`src/rtl/uart_tx_frame_serializer.sv`:
```
// uart_tx_frame_serializer
// UART transmit engine. It accepts a parallel word with a one-cycle valid strobe.
// It frames the word as:
//   start bit (0), DATA_WIDTH data bits LSB-first, optional parity bit, stop bit (1).
// Each bit is held for a programmable number of clock cycles.
// The configuration (parity enable/type, prescale) is captured together with the data.
// Changes on the config inputs during a frame therefore never disturb the frame.
// TX_OUT and Busy come straight from flops, so there is no combinational path
// from any input to an output.

module uart_tx_frame_serializer #(
    parameter int DATA_WIDTH = 8
) (
    input  logic                  clk,
    input  logic                  rst,
    input  logic [DATA_WIDTH-1:0] P_DATA,
    input  logic                  Data_Valid,
    input  logic                  PAR_EN,
    input  logic                  PAR_TYP,
    input  logic [5:0]            Prescale,
    output logic                  TX_OUT,
    output logic                  Busy
);

    // Width of the data bit selector; at least one bit even for degenerate widths.
    localparam int IDX_W = (DATA_WIDTH > 1) ? $clog2(DATA_WIDTH) : 1;
    localparam logic [IDX_W-1:0] LAST_IDX = IDX_W'(DATA_WIDTH - 1);

    typedef enum logic [2:0] {
        IDLE   = 3'd0,
        START  = 3'd1,
        DATA   = 3'd2,
        PARITY = 3'd3,
        STOP   = 3'd4
    } state_t;

    state_t                  state_reg;
    logic [DATA_WIDTH-1:0]   data_reg;
    logic                    par_en_reg;
    logic                    par_typ_reg;
    // Prescale is stored as (cycles per bit - 1).
    // The 1..32 range then fits the 5-bit edge counter exactly.
    logic [4:0]              prescale_m1_reg;
    logic [4:0]              edge_cnt_reg;
    logic [IDX_W-1:0]        bit_idx_reg;
    logic                    tx_out_reg;
    logic                    busy_reg;

    logic [4:0]              prescale_m1_next;
    logic [IDX_W-1:0]        bit_idx_next;
    logic                    bit_end;
    logic                    last_bit;
    logic                    parity_bit;

    // Convert the raw Prescale input into a terminal count for edge_cnt.
    // A value of 0 behaves as 1.
    // Out-of-range values above 32 saturate at 32 cycles per bit.
    // For 32, the low five bits are 0, and 0 - 1 wraps to 31 as intended.
    always_comb begin
        prescale_m1_next = 5'd0;
        if (Prescale == 6'd0) begin
            prescale_m1_next = 5'd0;
        end else if (Prescale > 6'd32) begin
            prescale_m1_next = 5'd31;
        end else begin
            prescale_m1_next = Prescale[4:0] - 5'd1;
        end
    end

    // Per-cycle decode of the bit timer, the data bit index and the parity bit.
    always_comb begin
        bit_end      = (edge_cnt_reg == prescale_m1_reg);
        last_bit     = (bit_idx_reg == LAST_IDX);
        bit_idx_next = bit_idx_reg + 1'b1;
        // Even parity makes the total number of ones even; odd parity inverts that bit.
        parity_bit   = (^data_reg) ^ par_typ_reg;
    end

    // Frame sequencer.
    // Outputs are computed one edge ahead, so each level appears exactly when
    // its state starts.
    always_ff @(posedge clk) begin
        if (rst) begin
            state_reg       <= IDLE;
            data_reg        <= '0;
            par_en_reg      <= 1'b0;
            par_typ_reg     <= 1'b0;
            prescale_m1_reg <= 5'd0;
            edge_cnt_reg    <= 5'd0;
            bit_idx_reg     <= '0;
            tx_out_reg      <= 1'b1;
            busy_reg        <= 1'b0;
        end else begin
            case (state_reg)
                IDLE: begin
                    tx_out_reg   <= 1'b1;
                    busy_reg     <= 1'b0;
                    edge_cnt_reg <= 5'd0;
                    bit_idx_reg  <= '0;
                    if (Data_Valid) begin
                        // Capture everything the frame needs.
                        // The inputs are free to change from here on.
                        data_reg        <= P_DATA;
                        par_en_reg      <= PAR_EN;
                        par_typ_reg     <= PAR_TYP;
                        prescale_m1_reg <= prescale_m1_next;
                        state_reg       <= START;
                        tx_out_reg      <= 1'b0;
                        busy_reg        <= 1'b1;
                    end
                end

                START: begin
                    if (bit_end) begin
                        edge_cnt_reg <= 5'd0;
                        bit_idx_reg  <= '0;
                        state_reg    <= DATA;
                        tx_out_reg   <= data_reg[0];
                    end else begin
                        edge_cnt_reg <= edge_cnt_reg + 5'd1;
                    end
                end

                DATA: begin
                    if (bit_end) begin
                        edge_cnt_reg <= 5'd0;
                        if (last_bit) begin
                            bit_idx_reg <= '0;
                            if (par_en_reg) begin
                                state_reg  <= PARITY;
                                tx_out_reg <= parity_bit;
                            end else begin
                                state_reg  <= STOP;
                                tx_out_reg <= 1'b1;
                            end
                        end else begin
                            bit_idx_reg <= bit_idx_next;
                            tx_out_reg  <= data_reg[bit_idx_next];
                        end
                    end else begin
                        edge_cnt_reg <= edge_cnt_reg + 5'd1;
                    end
                end

                PARITY: begin
                    if (bit_end) begin
                        edge_cnt_reg <= 5'd0;
                        state_reg    <= STOP;
                        tx_out_reg   <= 1'b1;
                    end else begin
                        edge_cnt_reg <= edge_cnt_reg + 5'd1;
                    end
                end

                STOP: begin
                    if (bit_end) begin
                        // Busy falls together with the end of the stop bit.
                        // The next accept can happen one cycle later, from IDLE.
                        edge_cnt_reg <= 5'd0;
                        state_reg    <= IDLE;
                        tx_out_reg   <= 1'b1;
                        busy_reg     <= 1'b0;
                    end else begin
                        edge_cnt_reg <= edge_cnt_reg + 5'd1;
                    end
                end

                default: begin
                    state_reg    <= IDLE;
                    edge_cnt_reg <= 5'd0;
                    bit_idx_reg  <= '0;
                    tx_out_reg   <= 1'b1;
                    busy_reg     <= 1'b0;
                end
            endcase
        end
    end

    assign TX_OUT = tx_out_reg;
    assign Busy   = busy_reg;

endmodule

```
`config.mk`:
```
export PLATFORM = asap7
export DESIGN_NAME = uart_tx_frame_serializer
export DESIGN_NICKNAME = d
export VERILOG_FILES = /design/src/rtl/uart_tx_frame_serializer.sv
export SDC_FILE = /design/constraint.sdc
export NUM_CORES = 1
export LEC_CHECK = 0
export BUFFER_PORTS_ARGS = -buffer_cell BUFx2_ASAP7_75t_R
export CAP_MARGIN = 20
export CORE_ASPECT_RATIO = 1.5
export CORE_MARGIN = 1
export CORE_UTILIZATION = 50
export CORNER = TC
export DETAILED_ROUTE_END_ITERATION = 8
export GPL_TIMING_DRIVEN = 0
export PLACE_DENSITY = 0.83
export SLEW_MARGIN = 20
export SYNTH_ARGS = -nofsm -noshare
export SYNTH_HDL_FRONTEND = slang
export SYNTH_SLANG_ARGS = --single-unit
```
`constraint.sdc`:
```
# times in ps, capacitances in fF
create_clock -name clk -period 290 [get_ports clk]
set_clock_uncertainty 5 [all_clocks]
set_input_delay 58 -clock clk [delete_from_list [all_inputs] [get_ports clk]]
set_output_delay 58 -clock clk [all_outputs]
set_load 1 [all_outputs]
```
`asap7_excerpts/config.mk`:
```
# Some lines of asap7/config.mk
# A value set with ?= is a default, which the design's own settings replace.
export DONT_USE_CELLS          = *x1p*_ASAP7* *xp*_ASAP7*
export DONT_USE_CELLS          += SDF* ICG*
export PLACE_DENSITY ?= 0.60
export MIN_ROUTING_LAYER       ?= M2
export MIN_CLK_ROUTING_LAYER   ?= M4
export MAX_ROUTING_LAYER       ?= M7
```
`asap7_excerpts/tech.lef`:
```
# Some lines of asap7/lef/asap7_tech_1x_201209.lef
LAYER M2
  TYPE ROUTING ;
  DIRECTION HORIZONTAL ;
  WIDTH 0.018 ;
  PITCH 0.045 0.036 ;
END M2
LAYER M3
  TYPE ROUTING ;
  DIRECTION VERTICAL ;
  PITCH 0.036 ;
  WIDTH 0.018 ;
END M3
LAYER M4
  TYPE ROUTING ;
  DIRECTION HORIZONTAL ;
  PITCH 0.048 ;
  WIDTH 0.024 ;
END M4
LAYER M5
  TYPE ROUTING ;
  DIRECTION VERTICAL ;
  PITCH 0.048 ;
  WIDTH 0.024 ;
END M5
LAYER M6
  TYPE ROUTING ;
  DIRECTION HORIZONTAL ;
  PITCH 0.064 ;
  WIDTH 0.032 ;
END M6
LAYER M7
  TYPE ROUTING ;
  DIRECTION VERTICAL ;
  PITCH 0.064 ;
  WIDTH 0.032 ;
  TYPE ROUTING ;
  DIRECTION VERTICAL ;
END M7
# Some lines of asap7/lef/asap7sc7p5t_28_R_1x_220121a.lef
SITE asap7sc7p5t
  CLASS CORE ;
  SIZE 0.054 BY 0.270 ;
END asap7sc7p5t
```
`asap7_excerpts/setRC.tcl`:
```
# Some lines of asap7/setRC.tcl
# kohm/um and fF/um, for estimates until the routed wires are extracted.
set_layer_rc -layer M2 -resistance 4.62311E-02 -capacitance 1.84542E-01
set_layer_rc -layer M3 -resistance 3.63251E-02 -capacitance 1.53955E-01
set_layer_rc -layer M4 -resistance 2.03083E-02 -capacitance 1.89434E-01
set_layer_rc -layer M5 -resistance 1.93005E-02 -capacitance 1.71593E-01
set_layer_rc -layer M6 -resistance 1.18619E-02 -capacitance 1.76146E-01
set_layer_rc -layer M7 -resistance 1.25311E-02 -capacitance 1.47030E-01
set_wire_rc -signal -resistance 3.23151E-02 -capacitance 1.73323E-01
set_wire_rc -clock -resistance 5.13971E-02 -capacitance 1.44549E-01
```
`asap7_excerpts/cells.lib`:
```
/* Excerpt of the cell library that the flow read, with its values unchanged. Cells: for some kinds
   of gate, the type with the most total area after synthesis of the first run. It also covers part
   of the worst setup path after layout of the first run. Some of that path's arcs have their delay
   table, in full. Units and nominal conditions, the same in each file, are given once. Other cells,
   attributes and tables are omitted. */
/* asap7/lib/NLDM/asap7sc7p5t_AO_RVT_TT_nldm_211120.lib.gz */
library (asap7sc7p5t_AO_RVT_TT_nldm_211120) {
  delay_model : table_lookup;
  capacitive_load_unit (1,ff);
  leakage_power_unit : "1pW";
  time_unit : "1ps";
  voltage_unit : "1V";
  nom_temperature : 25;
  nom_voltage : 0.7;
  operating_conditions (PVT_0P7V_25C) {
    process : 1;
    temperature : 25;
    voltage : 0.7;
  }
  lu_table_template (delay_template_7x7_x1) {
    variable_1 : input_net_transition;
    variable_2 : total_output_net_capacitance;
  }
  cell (AO21x1_ASAP7_75t_R) {
    area : 0.08748;
    leakage_power () {
      value : 121.333;
    }
    pin (Y) {
      direction : output;
      function : "(A1 * A2) + (B)";
    }
    pin (A1) {
      direction : input;
      capacitance : 0.556025;
    }
    pin (A2) {
      direction : input;
      capacitance : 0.57002;
    }
    pin (B) {
      direction : input;
      capacitance : 0.570737;
    }
  }
  cell (AOI21x1_ASAP7_75t_R) {
    area : 0.11664;
    pin (Y) {
      direction : output;
      function : "(!A1 * !B) + (!A2 * !B)";
      timing () {
        related_pin : "A2";
        timing_sense : negative_unate;
        timing_type : combinational;
        cell_rise (delay_template_7x7_x1) {
          index_1 ("5, 10, 20, 40, 80, 160, 320");
          index_2 ("0.36, 0.72, 1.44, 2.88, 5.76, 11.52, 23.04");
          values ( \
            "8.81627, 10.2534, 13.0825, 18.6841, 29.846, 52.1161, 96.6249", \
            "10.205, 11.6247, 14.4887, 20.0967, 31.2791, 53.5571, 98.0454", \
            "12.4691, 14.1163, 17.1697, 22.8172, 33.9947, 56.2696, 100.784", \
            "15.6743, 17.6764, 21.3561, 27.8388, 39.3208, 61.6117, 106.311", \
            "20.0445, 22.7222, 27.3163, 35.4464, 48.9634, 72.4076, 117.14", \
            "26.1347, 29.6034, 35.6474, 46.218, 63.007, 91.2883, 138.723", \
            "35.3782, 39.8761, 47.9934, 61.3944, 83.2175, 118.549, 175.997" \
          );
        }
      }
    }
    pin (A1) {
      direction : input;
      capacitance : 1.11252;
    }
    pin (A2) {
      direction : input;
      capacitance : 0.963289;
    }
    pin (B) {
      direction : input;
      capacitance : 1.13437;
    }
  }
}
/* asap7/lib/NLDM/asap7sc7p5t_OA_RVT_TT_nldm_211120.lib.gz */
library (asap7sc7p5t_OA_RVT_TT_nldm_211120) {
  cell (OA211x2_ASAP7_75t_R) {
    area : 0.11664;
    leakage_power () {
      value : 158.446;
    }
    pin (Y) {
      direction : output;
      function : "(A1 * B * C) + (A2 * B * C)";
    }
    pin (A1) {
      direction : input;
      capacitance : 0.488092;
    }
    pin (A2) {
      direction : input;
      capacitance : 0.516908;
    }
    pin (B) {
      direction : input;
      capacitance : 0.393812;
    }
    pin (C) {
      direction : input;
      capacitance : 0.404454;
    }
  }
}
/* asap7/lib/NLDM/asap7sc7p5t_SEQ_RVT_TT_nldm_220123.lib */
library (asap7sc7p5t_SEQ_RVT_TT_nldm_220123) {
  cell (DFFHQNx1_ASAP7_75t_R) {
    area : 0.2916;
    leakage_power () {
      value : 229.737;
    }
    pin (QN) {
      direction : output;
      function : "IQN";
    }
    pin (CLK) {
      direction : input;
      capacitance : 0.474736;
    }
    pin (D) {
      direction : input;
      capacitance : 0.558822;
    }
    ff (IQN,IQNN) {
      clocked_on : "CLK";
      next_state : "!D";
    }
  }
}
/* asap7/lib/NLDM/asap7sc7p5t_SIMPLE_RVT_TT_nldm_211120.lib.gz */
library (asap7sc7p5t_SIMPLE_RVT_TT_nldm_211120) {
  lu_table_template (delay_template_7x7_x1) {
    variable_1 : input_net_transition;
    variable_2 : total_output_net_capacitance;
  }
  cell (AND3x4_ASAP7_75t_R) {
    area : 0.20412;
    pin (Y) {
      direction : output;
      function : "(A * B * C)";
      timing () {
        related_pin : "A";
        timing_sense : positive_unate;
        timing_type : combinational;
        cell_fall (delay_template_7x7_x1) {
          index_1 ("5, 10, 20, 40, 80, 160, 320");
          index_2 ("2.88, 5.76, 11.52, 23.04, 46.08, 92.16, 184.32");
          values ( \
            "23.5001, 26.9339, 32.608, 42.6343, 61.7237, 99.4368, 174.695", \
            "25.1354, 28.5694, 34.2458, 44.2772, 63.3605, 101.089, 176.332", \
            "28.7844, 32.2055, 37.8876, 47.9274, 67.0265, 104.74, 179.98", \
            "35.8432, 39.2491, 44.9579, 55.0213, 73.9227, 111.416, 186.685", \
            "46.4386, 50.1517, 56.1807, 66.2973, 85.4575, 123.141, 198.363", \
            "61.3956, 65.6504, 72.0389, 82.6304, 101.864, 139.536, 214.574", \
            "82.5876, 87.323, 94.4472, 105.552, 125.214, 162.868, 238.078" \
          );
        }
      }
    }
    pin (A) {
      direction : input;
      capacitance : 0.994911;
    }
    pin (B) {
      direction : input;
      capacitance : 0.952843;
    }
    pin (C) {
      direction : input;
      capacitance : 0.984791;
    }
  }
  cell (NAND2x1_ASAP7_75t_R) {
    area : 0.08748;
    leakage_power () {
      value : 91.2355;
    }
    pin (Y) {
      direction : output;
      function : "(!A) + (!B)";
    }
    pin (A) {
      direction : input;
      capacitance : 0.990183;
    }
    pin (B) {
      direction : input;
      capacitance : 0.990331;
    }
  }
  cell (OR3x1_ASAP7_75t_R) {
    area : 0.08748;
    pin (Y) {
      direction : output;
      function : "(A) + (B) + (C)";
      timing () {
        related_pin : "B";
        timing_sense : positive_unate;
        timing_type : combinational;
        cell_fall (delay_template_7x7_x1) {
          index_1 ("5, 10, 20, 40, 80, 160, 320");
          index_2 ("0.72, 1.44, 2.88, 5.76, 11.52, 23.04, 46.08");
          values ( \
            "27.4302, 31.0292, 36.947, 47.2419, 66.3424, 103.807, 178.462", \
            "28.5706, 32.1562, 38.094, 48.3869, 67.5059, 104.964, 179.622", \
            "30.9661, 34.5532, 40.4876, 50.7821, 69.9154, 107.366, 182.025", \
            "35.4464, 39.0772, 45.0603, 55.3883, 74.5117, 111.955, 186.613", \
            "42.1911, 46.0072, 52.2006, 62.8343, 82.1971, 119.682, 194.327", \
            "52.2049, 56.285, 62.7755, 73.5906, 93.0974, 131.046, 205.641", \
            "67.7803, 72.1708, 79.2073, 90.3937, 110.074, 147.822, 223.104" \
          );
        }
      }
    }
    pin (A) {
      direction : input;
      capacitance : 0.591509;
    }
    pin (B) {
      direction : input;
      capacitance : 0.553062;
    }
    pin (C) {
      direction : input;
      capacitance : 0.553348;
    }
  }
  cell (XNOR2x2_ASAP7_75t_R) {
    area : 0.16038;
    leakage_power () {
      value : 236.537;
    }
    pin (Y) {
      direction : output;
      function : "(A * B) + (!A * !B)";
    }
    pin (A) {
      direction : input;
      capacitance : 0.972655;
    }
    pin (B) {
      direction : input;
      capacitance : 0.940348;
    }
  }
}
```
; Word level (Yosys, flattened, before mapping)
; Index checks and enable logic that the tools add are counted.
[word_totals]
register_bits = 28
in_bits = 19
[op_classes]
n_addsub = 3
magnitude_cmp = 2
eq_ne = 13
mux = 25
bitwise_logic = 4
n_reduce_logical = 12
[op_table]
columns = op, count
row1 = $mux 3, 9
row2 = $pmux 3 s5, 1
row3 = $ne 2x2->1 const B, 6
row4 = $mux 5, 2
row5 = $mux 1, 9
row6 = $pmux 3 s3, 1
row7 = $reduce_xor 8->1, 1
row8 = $eq 3x2->1 const B, 2
row9 = $eq 3x3->1 const B, 2
row10 = $gt 6x6->1 const B, 1
row11 = $logic_not 6->1, 1
row12 = $reduce_and 3->1, 2
row13 = $reduce_and 6->1, 1
row14 = $reduce_or 3->1, 2
row15 = $add 5x1->5 const B, 1
row16 = $eq 5x5->1, 1
row17 = $sub 5x1->5 const B, 1
row18 = $lt 3x4->1 const B, 1
row19 = $pmux 1 s4, 1
row20 = $reduce_and 2->1, 2
row21 = $reduce_or 4->1, 1
row22 = $add 3x1->3 const B, 1
row23 = $bmux 1 s3, 1
row24 = $eq 3x1->1 const B, 1
row25 = other kinds (6), 8

; Logic depth before layout (Yosys ltp)
; Gate-level depths: netlist of the first run.
[logic_depth]
depth_word = 6
mapped_depth = 7
depth_no_buf = 6

; Least setup slack after synthesis of the first run
; No wires, ideal clock.
[synth_timing]
path_kind = register to register
from = reg edge_cnt_reg[3]
to = reg bit_idx_reg[0]
setup_ps = 21.2
arrival_ps = 254.8
required_time_ps = 263.8
setup_slack_ps = 9.0
stages_incl_launch_ff = 7
n_path_buf = 0
synth_period_minus_slack_ps = 281.0
cell_sequence = DFFHQNx1 -> XOR2x2 -> AO221x1 -> OR5x1 -> AND3x2 -> OR3x1 -> AOI21x1
[synth_between]
elab_chain_cells = 3
[synth_lines]
columns = element, line
row1 = "start, declared", 44  ; logic [4:0] edge_cnt_reg;
row2 = "start signal, assigned", 120  ; edge_cnt_reg <= edge_cnt_reg + 5'd1;
row3 = "start signal, assigned", 141  ; edge_cnt_reg <= edge_cnt_reg + 5'd1;
row4 = "start signal, assigned", 151  ; edge_cnt_reg <= edge_cnt_reg + 5'd1;
row5 = $eq 5x5->1 (*), 72  ; bit_end = (edge_cnt_reg == prescale_m1_reg);
row6 = $ne 2x2->1 (no line), --
row7 = $reduce_and 3->1 (no line) (*), --
row8 = "end signal, assigned", 137  ; bit_idx_reg <= bit_idx_next;
row9 = "end, declared", 45  ; logic [IDX_W-1:0] bit_idx_reg;
; Mark *: on every way between the ends. The rest lies on a longest branch, timed or not.
; A chain may end at the register's enable or synchronous reset.

; Worst setup path in the final report of the first run
[layout_timing]
from = reg edge_cnt_reg[4]
to = reg bit_idx_reg[0]
; Same word-level chain as after synthesis.

; The excerpt's cells in the synthesized netlist of the first run
[synth_cells_by_type]
columns = lib_cell, count, total_area_um2
row1 = DFFHQNx1, 28, 8.165
row2 = OA211x2, 19, 2.216
row3 = NAND2x1, 21, 1.837
row4 = XNOR2x2, 10, 1.604
row5 = AO21x1, 14, 1.225
row6 = OR3x1, 12, 1.050
row7 = AOI21x1, 6, 0.700
row8 = other types (18), 67, 6.065
row9 = all cells, 177, 22.861

; Cell delays on the worst setup path of the routed design of the first run
; Loads are pin plus wire capacitance. Wire resistance can move a delay away from a plain table lookup.
[layout_path_start]
path_kind = register to register
launch_clk_at_ps = 51.2
[layout_arcs]
columns = lib_cell, arc, edges, wire_delay_in_ps, input_transition_ps, fanout, load_fF, arc_delay_ps
row1 = DFFHQNx1, CLK->QN, rise->rise, 0.0, 45.6, 2, 1.90, 65.6
row2 = XOR2x2, B->Y, rise->fall, 0.2, 29.1, 1, 0.63, 29.7
row3 = AO221x2, C->Y, fall->fall, 0.1, 9.3, 5, 3.51, 42.5
row4 = OR5x1, C->Y, fall->fall, 0.2, 22.3, 2, 1.93, 53.5
row5 = AND3x4, A->Y, fall->fall, 0.2, 25.6, 6, 5.34, 33.1
row6 = OR3x1, B->Y, fall->fall, 1.2, 17.4, 1, 1.02, 31.8
row7 = AOI21x1, A2->Y, fall->rise, 0.1, 14.5, 1, 0.64, 12.4
[layout_path_end]
arrival_ps = 321.9
required_time_ps = 321.6
setup_slack_ps = -0.3

==> results of run 1 <==
==> per-stage QoR <==
stage                     hold slack (ps)  total power, mW
after floorplan                      45.8            0.412
after global placement               47.4            0.437
after detailed placement             47.9            0.440
after CTS                            14.5            0.493
after global routing                 13.7            0.522
final                                16.1            0.504
==> metal layers <==
layer | global-route usage | up-vias | wire length (µm) | part of all wire
M7 | 0 | - | 0 | 0
M6 | 0 | 0 | 0 | 0
M5 | 0.0218 | 0 | 11 | 0.030
M4 | 0.0184 | 10 | 25 | 0.068
M3 | 0.132 | 55 | 199 | 0.54
M2 | 0.116 | 853 | 131 | 0.36
M1 | - | 673 | - | -
==> worst paths after layout <==
| path | start | endpoint | slack [ps] | depth (start not counted) |
|---|---|---|---|---|
| setup / recovery | edge_cnt_reg[4] | bit_idx_reg[0] | -0.3 | 6 |
| hold reg to reg | TX_OUT | TX_OUT | 47 | 1 |
| hold / removal | rst | bit_idx_reg[2] | 16 | 2 |
| setup reg to reg | edge_cnt_reg[4] | bit_idx_reg[0] | -0.3 | 6 |
==> cell families after synthesis <==
| logic type | share of synthesized area |
|---|---|
| compound gates | 0.251 |
| fa+ha+maj | 0.00574 |
| buf+inv | 0.0568 |
| flops | 0.357 |
| xor+xnor | 0.112 |
| simple gates | 0.217 |
==> area by class of cell <==
type,count,area (µm²),share of cell area
Tap cell,60,1.75,0.0645
Sequential cell,28,8.16,0.301
Multi-Input combinational cell,124,13.6,0.501
Timing Repair Buffer,26,2.00,0.0737
Buffer,7,0.510,0.0188
Inverter,18,0.787,0.0290
Clock buffer,4,0.335,0.0124
==> layout by cell type, fill, tap and decap left out <==
master,instances
AO221x2,1
BUFx3,7
NOR3x1,1
AOI22x1,1
INVx1,18
AO32x1,1
MAJx2,1
OA21x2,2
AO221x1,1
BUFx2,29
AO21x1,14
AND2x2,3
NAND2x2,1
NAND2x1,20
BUFx4f,1
XOR2x2,6
AO22x1,1
OR3x1,12
NOR2x1,2
AOI21x1,6
AND3x4,1
OAI21x1,6
OA211x2,19
XNOR2x2,10
AND3x2,1
AND3x1,7
DFFHQNx1,28
OR5x1,2
OR2x2,5
==> power groups by stage <==
stage	logic (mW)	registers, mW	clock network [mW]
2_1_floorplan	0.227	0.185	0
3_3_place_gp	0.250	0.187	0
3_5_place_dp	0.252	0.187	0
4_1_cts	0.259	0.182	0.0517
5_1_grt	0.285	0.183	0.0541
6_report	0.273	0.181	0.0501
==> timing repair <==
item | 4_1_cts | 5_1_grt
pin swaps | 5 | 0
endpoints found under the setup margin | 6 | 8
gates resized for setup | 2 | 1
setup buffers | 3 | 4
==> out/metrics.cfg, run 1 <==
[run_status]
violations=negative setup slack
status=complete, but fails checks

[placement]
pre_cts_ws_ps=-0.911
dpl_cell_area_um2=26.0
dp_cells=256
hpwl_um=289
io_buffers=19
routabilityCongestion=0.551

[final_layout]
postLayoutCoreUtil=0.614
fillers=248
largest_reg_flops=8
post-route-cell-area_um2=27.1
final_nets=227
fin_cells=267
layout-drive-gt1-share=0.420
antenna_cells=0
syn2layout_area_growth_pct=18.6

[timing]
slew_headroom=0.795
final-hold-violation-count=0
finalSetupViolations=1
max_freq_mhz=3440
finalMaxSlewViolations=0
setup_tns_ps=-0.309
setup_ws_ps=-0.309
finalCritPeriodShare=1.00
fin_crit_ps=290
rsz0062_at_grt=yes
tightest_slew_ps=65.4

[cts]
cts_buffers=3
cts.htree.levels=1
cts-hold-fix-buffers=0
path_clk_slew_ps=47
cts_buffer_depth=2
cts_tree=done
cts.sinks=28
clkLatencyLatePin_ps=52
cts-root-buf=BUFx2

[die]
dieWidth_um=7.52
die-area_um2=77.3
core_um2=44.2
dieHeight_um=10.3
fp-row-count=30
start_util=0.517
ios=21

[power]
p_seq_frac=0.359
switching_power_mw=0.178
power_density_nw_per_um2=18600
pwr-share-clk=0.099
power_switching_share=0.353
cellLeakagePower_nw=22.4
peakVddDrop_uv=6300
comb_power_share=0.541
power.internal_mw=0.326

[critical_path]
critical_path.max_stage_delay_ps=66
cp-start-kind=flop
crit_buf_inv=0
end_kind=flop
cp_cell_sequence=XOR2x2 > AO221x2 > OR5x1 > AND3x4 > OR3x1 > AOI21x1
critPathKind=flop to flop
cpLargestDelayFamily=simple AND/OR/NAND/NOR gates
slowest_stage=DFFHQNx1
cp_max_fo=6
arrival_ps=322
cp.required_ps=322

[routing]
dr.pass1.iters=2
ant_nets=0
drcViolationCount=0
vias=1591
viasPerCell=5.96
routed_wl_um=368
wl_per_cell_um=1.38
drt_iter0_markers=56

[global_route]
grt_pass1_wl_um=628
grt_usage=0.0599
grt_pass1_vias=1527
grt-ovfl-total=0
grt_max_degree=16

[flow_run]
max-cap-violations=0

[synth]
synth_top_area_frac=0.357
ys_types=25
synth.area.top_cells=DFFHQNx1 (36%), OA211x2 (9.7%), NAND2x1 (8.0%)
netlist_area_um2=22.9
synth_seq_cells=28
ys.flop_type=DFFHQNx1
synth_top_area_cell=DFFHQNx1
ys_async_sr_fraction=0
yosysSeqAreaShare=0.357
syn-num-nets=196
ys_warn_count=1
synth_commonest_cells=DFFHQNx1 (28), NAND2x1 (21), OA211x2 (19), INVx1 (18), AO21x1 (14)
synthCells=177
avgSynthCellArea_um2=0.129
yosysMostFrequentCell=DFFHQNx1

[min_path]
hp-class=input port to flop

No activity file was read; power rests on OpenSTA's default activity.
==> run 2: changes to the inputs <==
BUFFER_PORTS_ARGS = not set   (was -buffer_cell BUFx2_ASAP7_75t_R)
DONT_BUFFER_PORTS = 1   (was not set)
PLACE_DENSITY = 0.79   (was 0.83)
==> run 2 against run 1 <==
Compared with the run above:
- the flow now finishes without violations
- register-to-register slack better by 4 ps
- sequential power hardly changed
- clock power decreased by 14%
- count of clock-buffer cells in the layout decreased by 1
- cell count shrank 7.1%
- die area did not move
- critical endpoint unchanged
- utilization decreased by 3.1 points
- largest cell class unchanged
- critical path depth unchanged
- first-iteration DRC count grew 45%
- sequential share of layout area increased by 1.6 points
==> out/metrics.cfg, run 2 (same netlist as run 1, synthesis figures left out) <==
[global_route]
m4_usage=0.0221
grt_most_used_layer=M3
grt_usage=0.0616
grt_max_degree=15
grt-ovfl-total=0
grt_pass1_wl_um=643
globalRoutem3Util=0.136
globalRoutem2Util=0.122
grt_pass1_vias=1510

[critical_path]
arrival_ps=318
end_kind=flop
cp.required_ps=322
reg2reg_depth=6
r2r-end=bit_idx_reg[0]
cp_max_fo=5
startpoint=edge_cnt_reg[3]
critPathKind=flop to flop
worst_r2r_startpoint=edge_cnt_reg[3]
cp-start-kind=flop
r2r_slack_ps=4

[routing]
drt_iter0_markers=81
dr.pass1.iters=4
vias=1504
routed_wl_um=371
wl_m3_um=203
drcViolationCount=0
viasPerCell=6.06
wl_m4_um=28
ant_nets=0
wl_m2_um=130
wl_per_cell_um=1.50

[timing]
tightest_slew_ps=64.7
setup_ws_ps=3.78
finalSetupViolations=0
finalCritPeriodShare=0.987
finalMaxSlewViolations=0
rsz0062_at_grt=no
slew_headroom=0.798
fin_crit_ps=286
max_freq_mhz=3490
final-hold-violation-count=0

[final_layout]
fillers=225
final_nets=209
fin_cells=248
layout-drive-gt1-share=0.367
final_cell_mix=DFFHQNx1 (28), OA211x2 (19), NAND2x1 (19)
final_common_cell=DFFHQNx1
largest_reg_flops=8
postLayoutCoreUtil=0.583
syn2layout_area_growth_pct=12.7
antenna_cells=0

[cts]
cts_buffer_depth=2
cts_buffers=3
cts.sinks=28
cts-root-buf=BUFx2
path_clk_slew_ps=45
cts.htree.levels=1
clkLatencyLatePin_ps=52
cts_tree=done

[min_path]
holdCritStartpoint=PAR_TYP
hold_depth=1
whs_endpoint=par_typ_reg
hp-class=input port to flop

[die]
ios=21
dieWidth_um=7.52
fp-row-count=30
die-area_um2=77.3
start_util=0.517
core_um2=44.2
dieHeight_um=10.3

[placement]
pre_cts_ws_ps=-3.51
routabilityCongestion=0.524
hpwl_um=294
dp_cells=237
io_buffers=0

[run_status]
status=complete, no violations

[power]
cellLeakagePower_nw=21.1
power_density_nw_per_um2=19100
peakVddDrop_uv=7340

[flow_run]
max-cap-violations=0

==> run 2: metrics by stage <==
step	hold slack [ps]	power, mW	instance area (µm²)	setup TNS [ps]
after detailed placement	47.5	0.432	24.6	-6.09
after floorplan	45.8	0.412	22.9	0
after CTS	9.32	0.486	25.5	0
final	8.83	0.492	25.8	0
after global placement	47.4	0.429	24.6	0
after global routing	6.08	0.510	25.8	0
==> run 2: final cells by class <==
type	count	area, µm²	area share
inverter	18	0.787	0.0306
sequential	28	8.16	0.317
clock buffer	3	0.219	0.00849
multi-input combinational	124	13.6	0.529
timing repair buffer	8	0.700	0.0272
buffer	7	0.510	0.0198
tap	60	1.75	0.0679
==> run 2: worst max-delay path by stage <==
stage | end | cells after the start | slack [ps]
4_1_cts | state_reg[0] | 7 | 0.7
5_1_grt | state_reg[0] | 7 | 0.4
3_3_place_gp | bit_idx_reg[0] | 6 | 1
6_report | bit_idx_reg[0] | 6 | 4
3_5_place_dp | bit_idx_reg[0] | 6 | -4
2_1_floorplan | bit_idx_reg[0] | 6 | 9
==> run 2: layer usage <==
layer,up-vias,part of all wire
M7,-,0
M6,0,0
M5,0,0.022
M4,12,0.075
M3,55,0.55
M2,801,0.35
M1,636,-
==> run 2: critical path: stages (launching register included) <==
cell      delay (ps)
DFFHQNx1          64
XOR2x2            31
AO221x1           37
OR5x1             56
AND3x4            32
OR3x1             33
AOI21x1           13
==> run 2: what timing repair did <==
item	in CTS	in global routing
endpoints found under the setup margin	7	4
hold buffers	0	0
gates resized for setup	2	2
setup buffers	6	2
pin swaps	2	1
==> run 2: where the power goes <==
group	total [mW]	switching (mW)	internal (mW)
sequential	0.181	0.0220	0.159
clock	0.0431	0.0321	0.0109
combinational	0.267	0.121	0.146
total	0.492	0.175	0.316
==> run 3: changes to the inputs <==
CORE_ASPECT_RATIO = 0.9   (was 1.5)
CORE_MARGIN = 1.5   (was 1)
==> run 3 against run 2 <==
Compared with the run above:
- global-route usage shrank 0.71 points
- combinational power grew 3%
- first-iteration DRC count shrank 64%
- setup slack lost 0.14 ps
- utilization shrank 0.10 points
- hold slack lost 2.3 ps
- critical path type unchanged
==> out/metrics.cfg, run 3 (same netlist as run 1, synthesis figures left out) <==
[power]
cellLeakagePower_nw=21.4
power_switching_share=0.359
comb_power_share=0.541
power_density_nw_per_um2=19900
power.internal_mw=0.327
switching_power_mw=0.183
peakVddDrop_uv=5370
pwr-share-clk=0.103
p_total_mw=0.509
p_seq_frac=0.356

[critical_path]
crit_buf_inv=0
reg2reg_depth=6
end_kind=flop
worst-path-stages=6
critical_path.max_stage_delay_ps=65
cpLargestDelayFamily=simple AND/OR/NAND/NOR gates
cp_max_fo=6
r2r-end=bit_idx_reg[2]
cp_cell_sequence=XOR2x2 > AO221x2 > OR5x1 > AND3x4 > OR3x1 > AOI21x1
worst_r2r_startpoint=prescale_m1_reg[4]
r2r_slack_ps=4
arrival_ps=320
cp.required_ps=324
startpoint=prescale_m1_reg[4]
cp-start-kind=flop
critPathKind=flop to flop
slowest_stage=DFFHQNx1
endpoint=bit_idx_reg[2]

[routing]
ant_nets=0
wl_per_cell_um=1.75
dr.pass1.iters=2
routed_wl_um=413
drt_iter0_markers=29
viasPerCell=6.70
vias=1581
drcViolationCount=0

[run_status]
status=complete, no violations

[die]
ios=21
dieWidth_um=10.1
core_um2=43.9
dieHeight_um=9.41
fp-row-count=23
die-area_um2=95.3
start_util=0.520

[placement]
io_buffers=0
dp_cells=223
hpwl_um=314
routabilityCongestion=0.550

[timing]
finalSetupViolations=0
fin_crit_ps=286
rsz0062_at_grt=yes
finalMaxSlewViolations=0
tightest_slew_ps=65.0
finalCritPeriodShare=0.987
max_freq_mhz=3490
setup_tns_ps=0
slew_headroom=0.797
final-hold-violation-count=0

[cts]
cts.htree.levels=1
path_clk_slew_ps=50
cts.sinks=28
clkLatencyLatePin_ps=53
cts_tree=done
cts_buffers=3
cts-root-buf=BUFx2
cts_buffer_depth=2

[final_layout]
antenna_cells=0
final_common_cell=DFFHQNx1
largest_reg_flops=8
final_nets=210
syn2layout_area_growth_pct=11.9
final_cell_mix=DFFHQNx1 (28), OA211x2 (19), NAND2x1 (19)
fin_cells=236
layout-drive-gt1-share=0.374

[global_route]
grt_pass1_vias=1553
grt-ovfl-total=0
grt_max_degree=16
grt_pass1_wl_um=680
grt_usage=0.0544

[flow_run]
max-cap-violations=0

[min_path]
hp-class=input port to flop

run 3: area by class of cell:
class	instances	area, µm²
sequential	28	8.16
buffer	7	0.525
inverter	18	0.787
multi-input combinational	124	13.6
clock buffer	4	0.335
timing repair buffer	9	0.787
fill	226	18.4
tap	46	1.34
run 3: layer usage:
layer	GRT usage	wire length (µm)	vias up
M3	0.108	199	83
M7	0	0	-
M5	0.0191	17	0
M1	-	-	639
M6	0	0	0
M2	0.114	157	848
M4	0.0238	38	11
run 3: worst min-delay path by stage:
stage | from | to | slack, ps | depth (start not counted)
finish | P_DATA[0] | data_reg[0] | 6 | 1
global route | P_DATA[2] | data_reg[2] | 5 | 1
CTS | P_DATA[2] | data_reg[2] | 7 | 1
detailed placement | TX_OUT | TX_OUT | 49 | 1
global placement | TX_OUT | TX_OUT | 47 | 1
floorplan | TX_OUT | TX_OUT | 46 | 1
run 3: per-stage QoR:
| stage | utilization | instance area, µm² | hold WS (ps) | setup slack (ps) |
|---|---|---|---|---|
| floorplan | - | 22.9 | 45.8 | 9.00 |
| global placement | 0.551 | 24.2 | 47.4 | 1.21 |
| detailed placement | 0.551 | 24.2 | 48.8 | -3.41 |
| CTS | 0.566 | 24.9 | 7.16 | -3.21 |
| global route | 0.582 | 25.6 | 5.20 | -3.40 |
| finish | 0.582 | 25.6 | 6.48 | 3.64 |
run 3: power groups by stage:
stage                     Sequential [mW]  Clock (mW)  Combinational, mW
after floorplan                     0.185           0              0.227
after global placement              0.187           0              0.242
after detailed placement            0.188           0              0.246
after CTS                           0.182      0.0522              0.250
after global routing                0.183      0.0545              0.288
final                               0.181      0.0522              0.276
run 3: repair_timing:
item / CTS / global route
setup buffers: 3 / 6
setup endpoints to repair: 6 / 9
hold buffers: 0 / 0
pin swaps: 0 / 3
resized for setup: 1 / 4
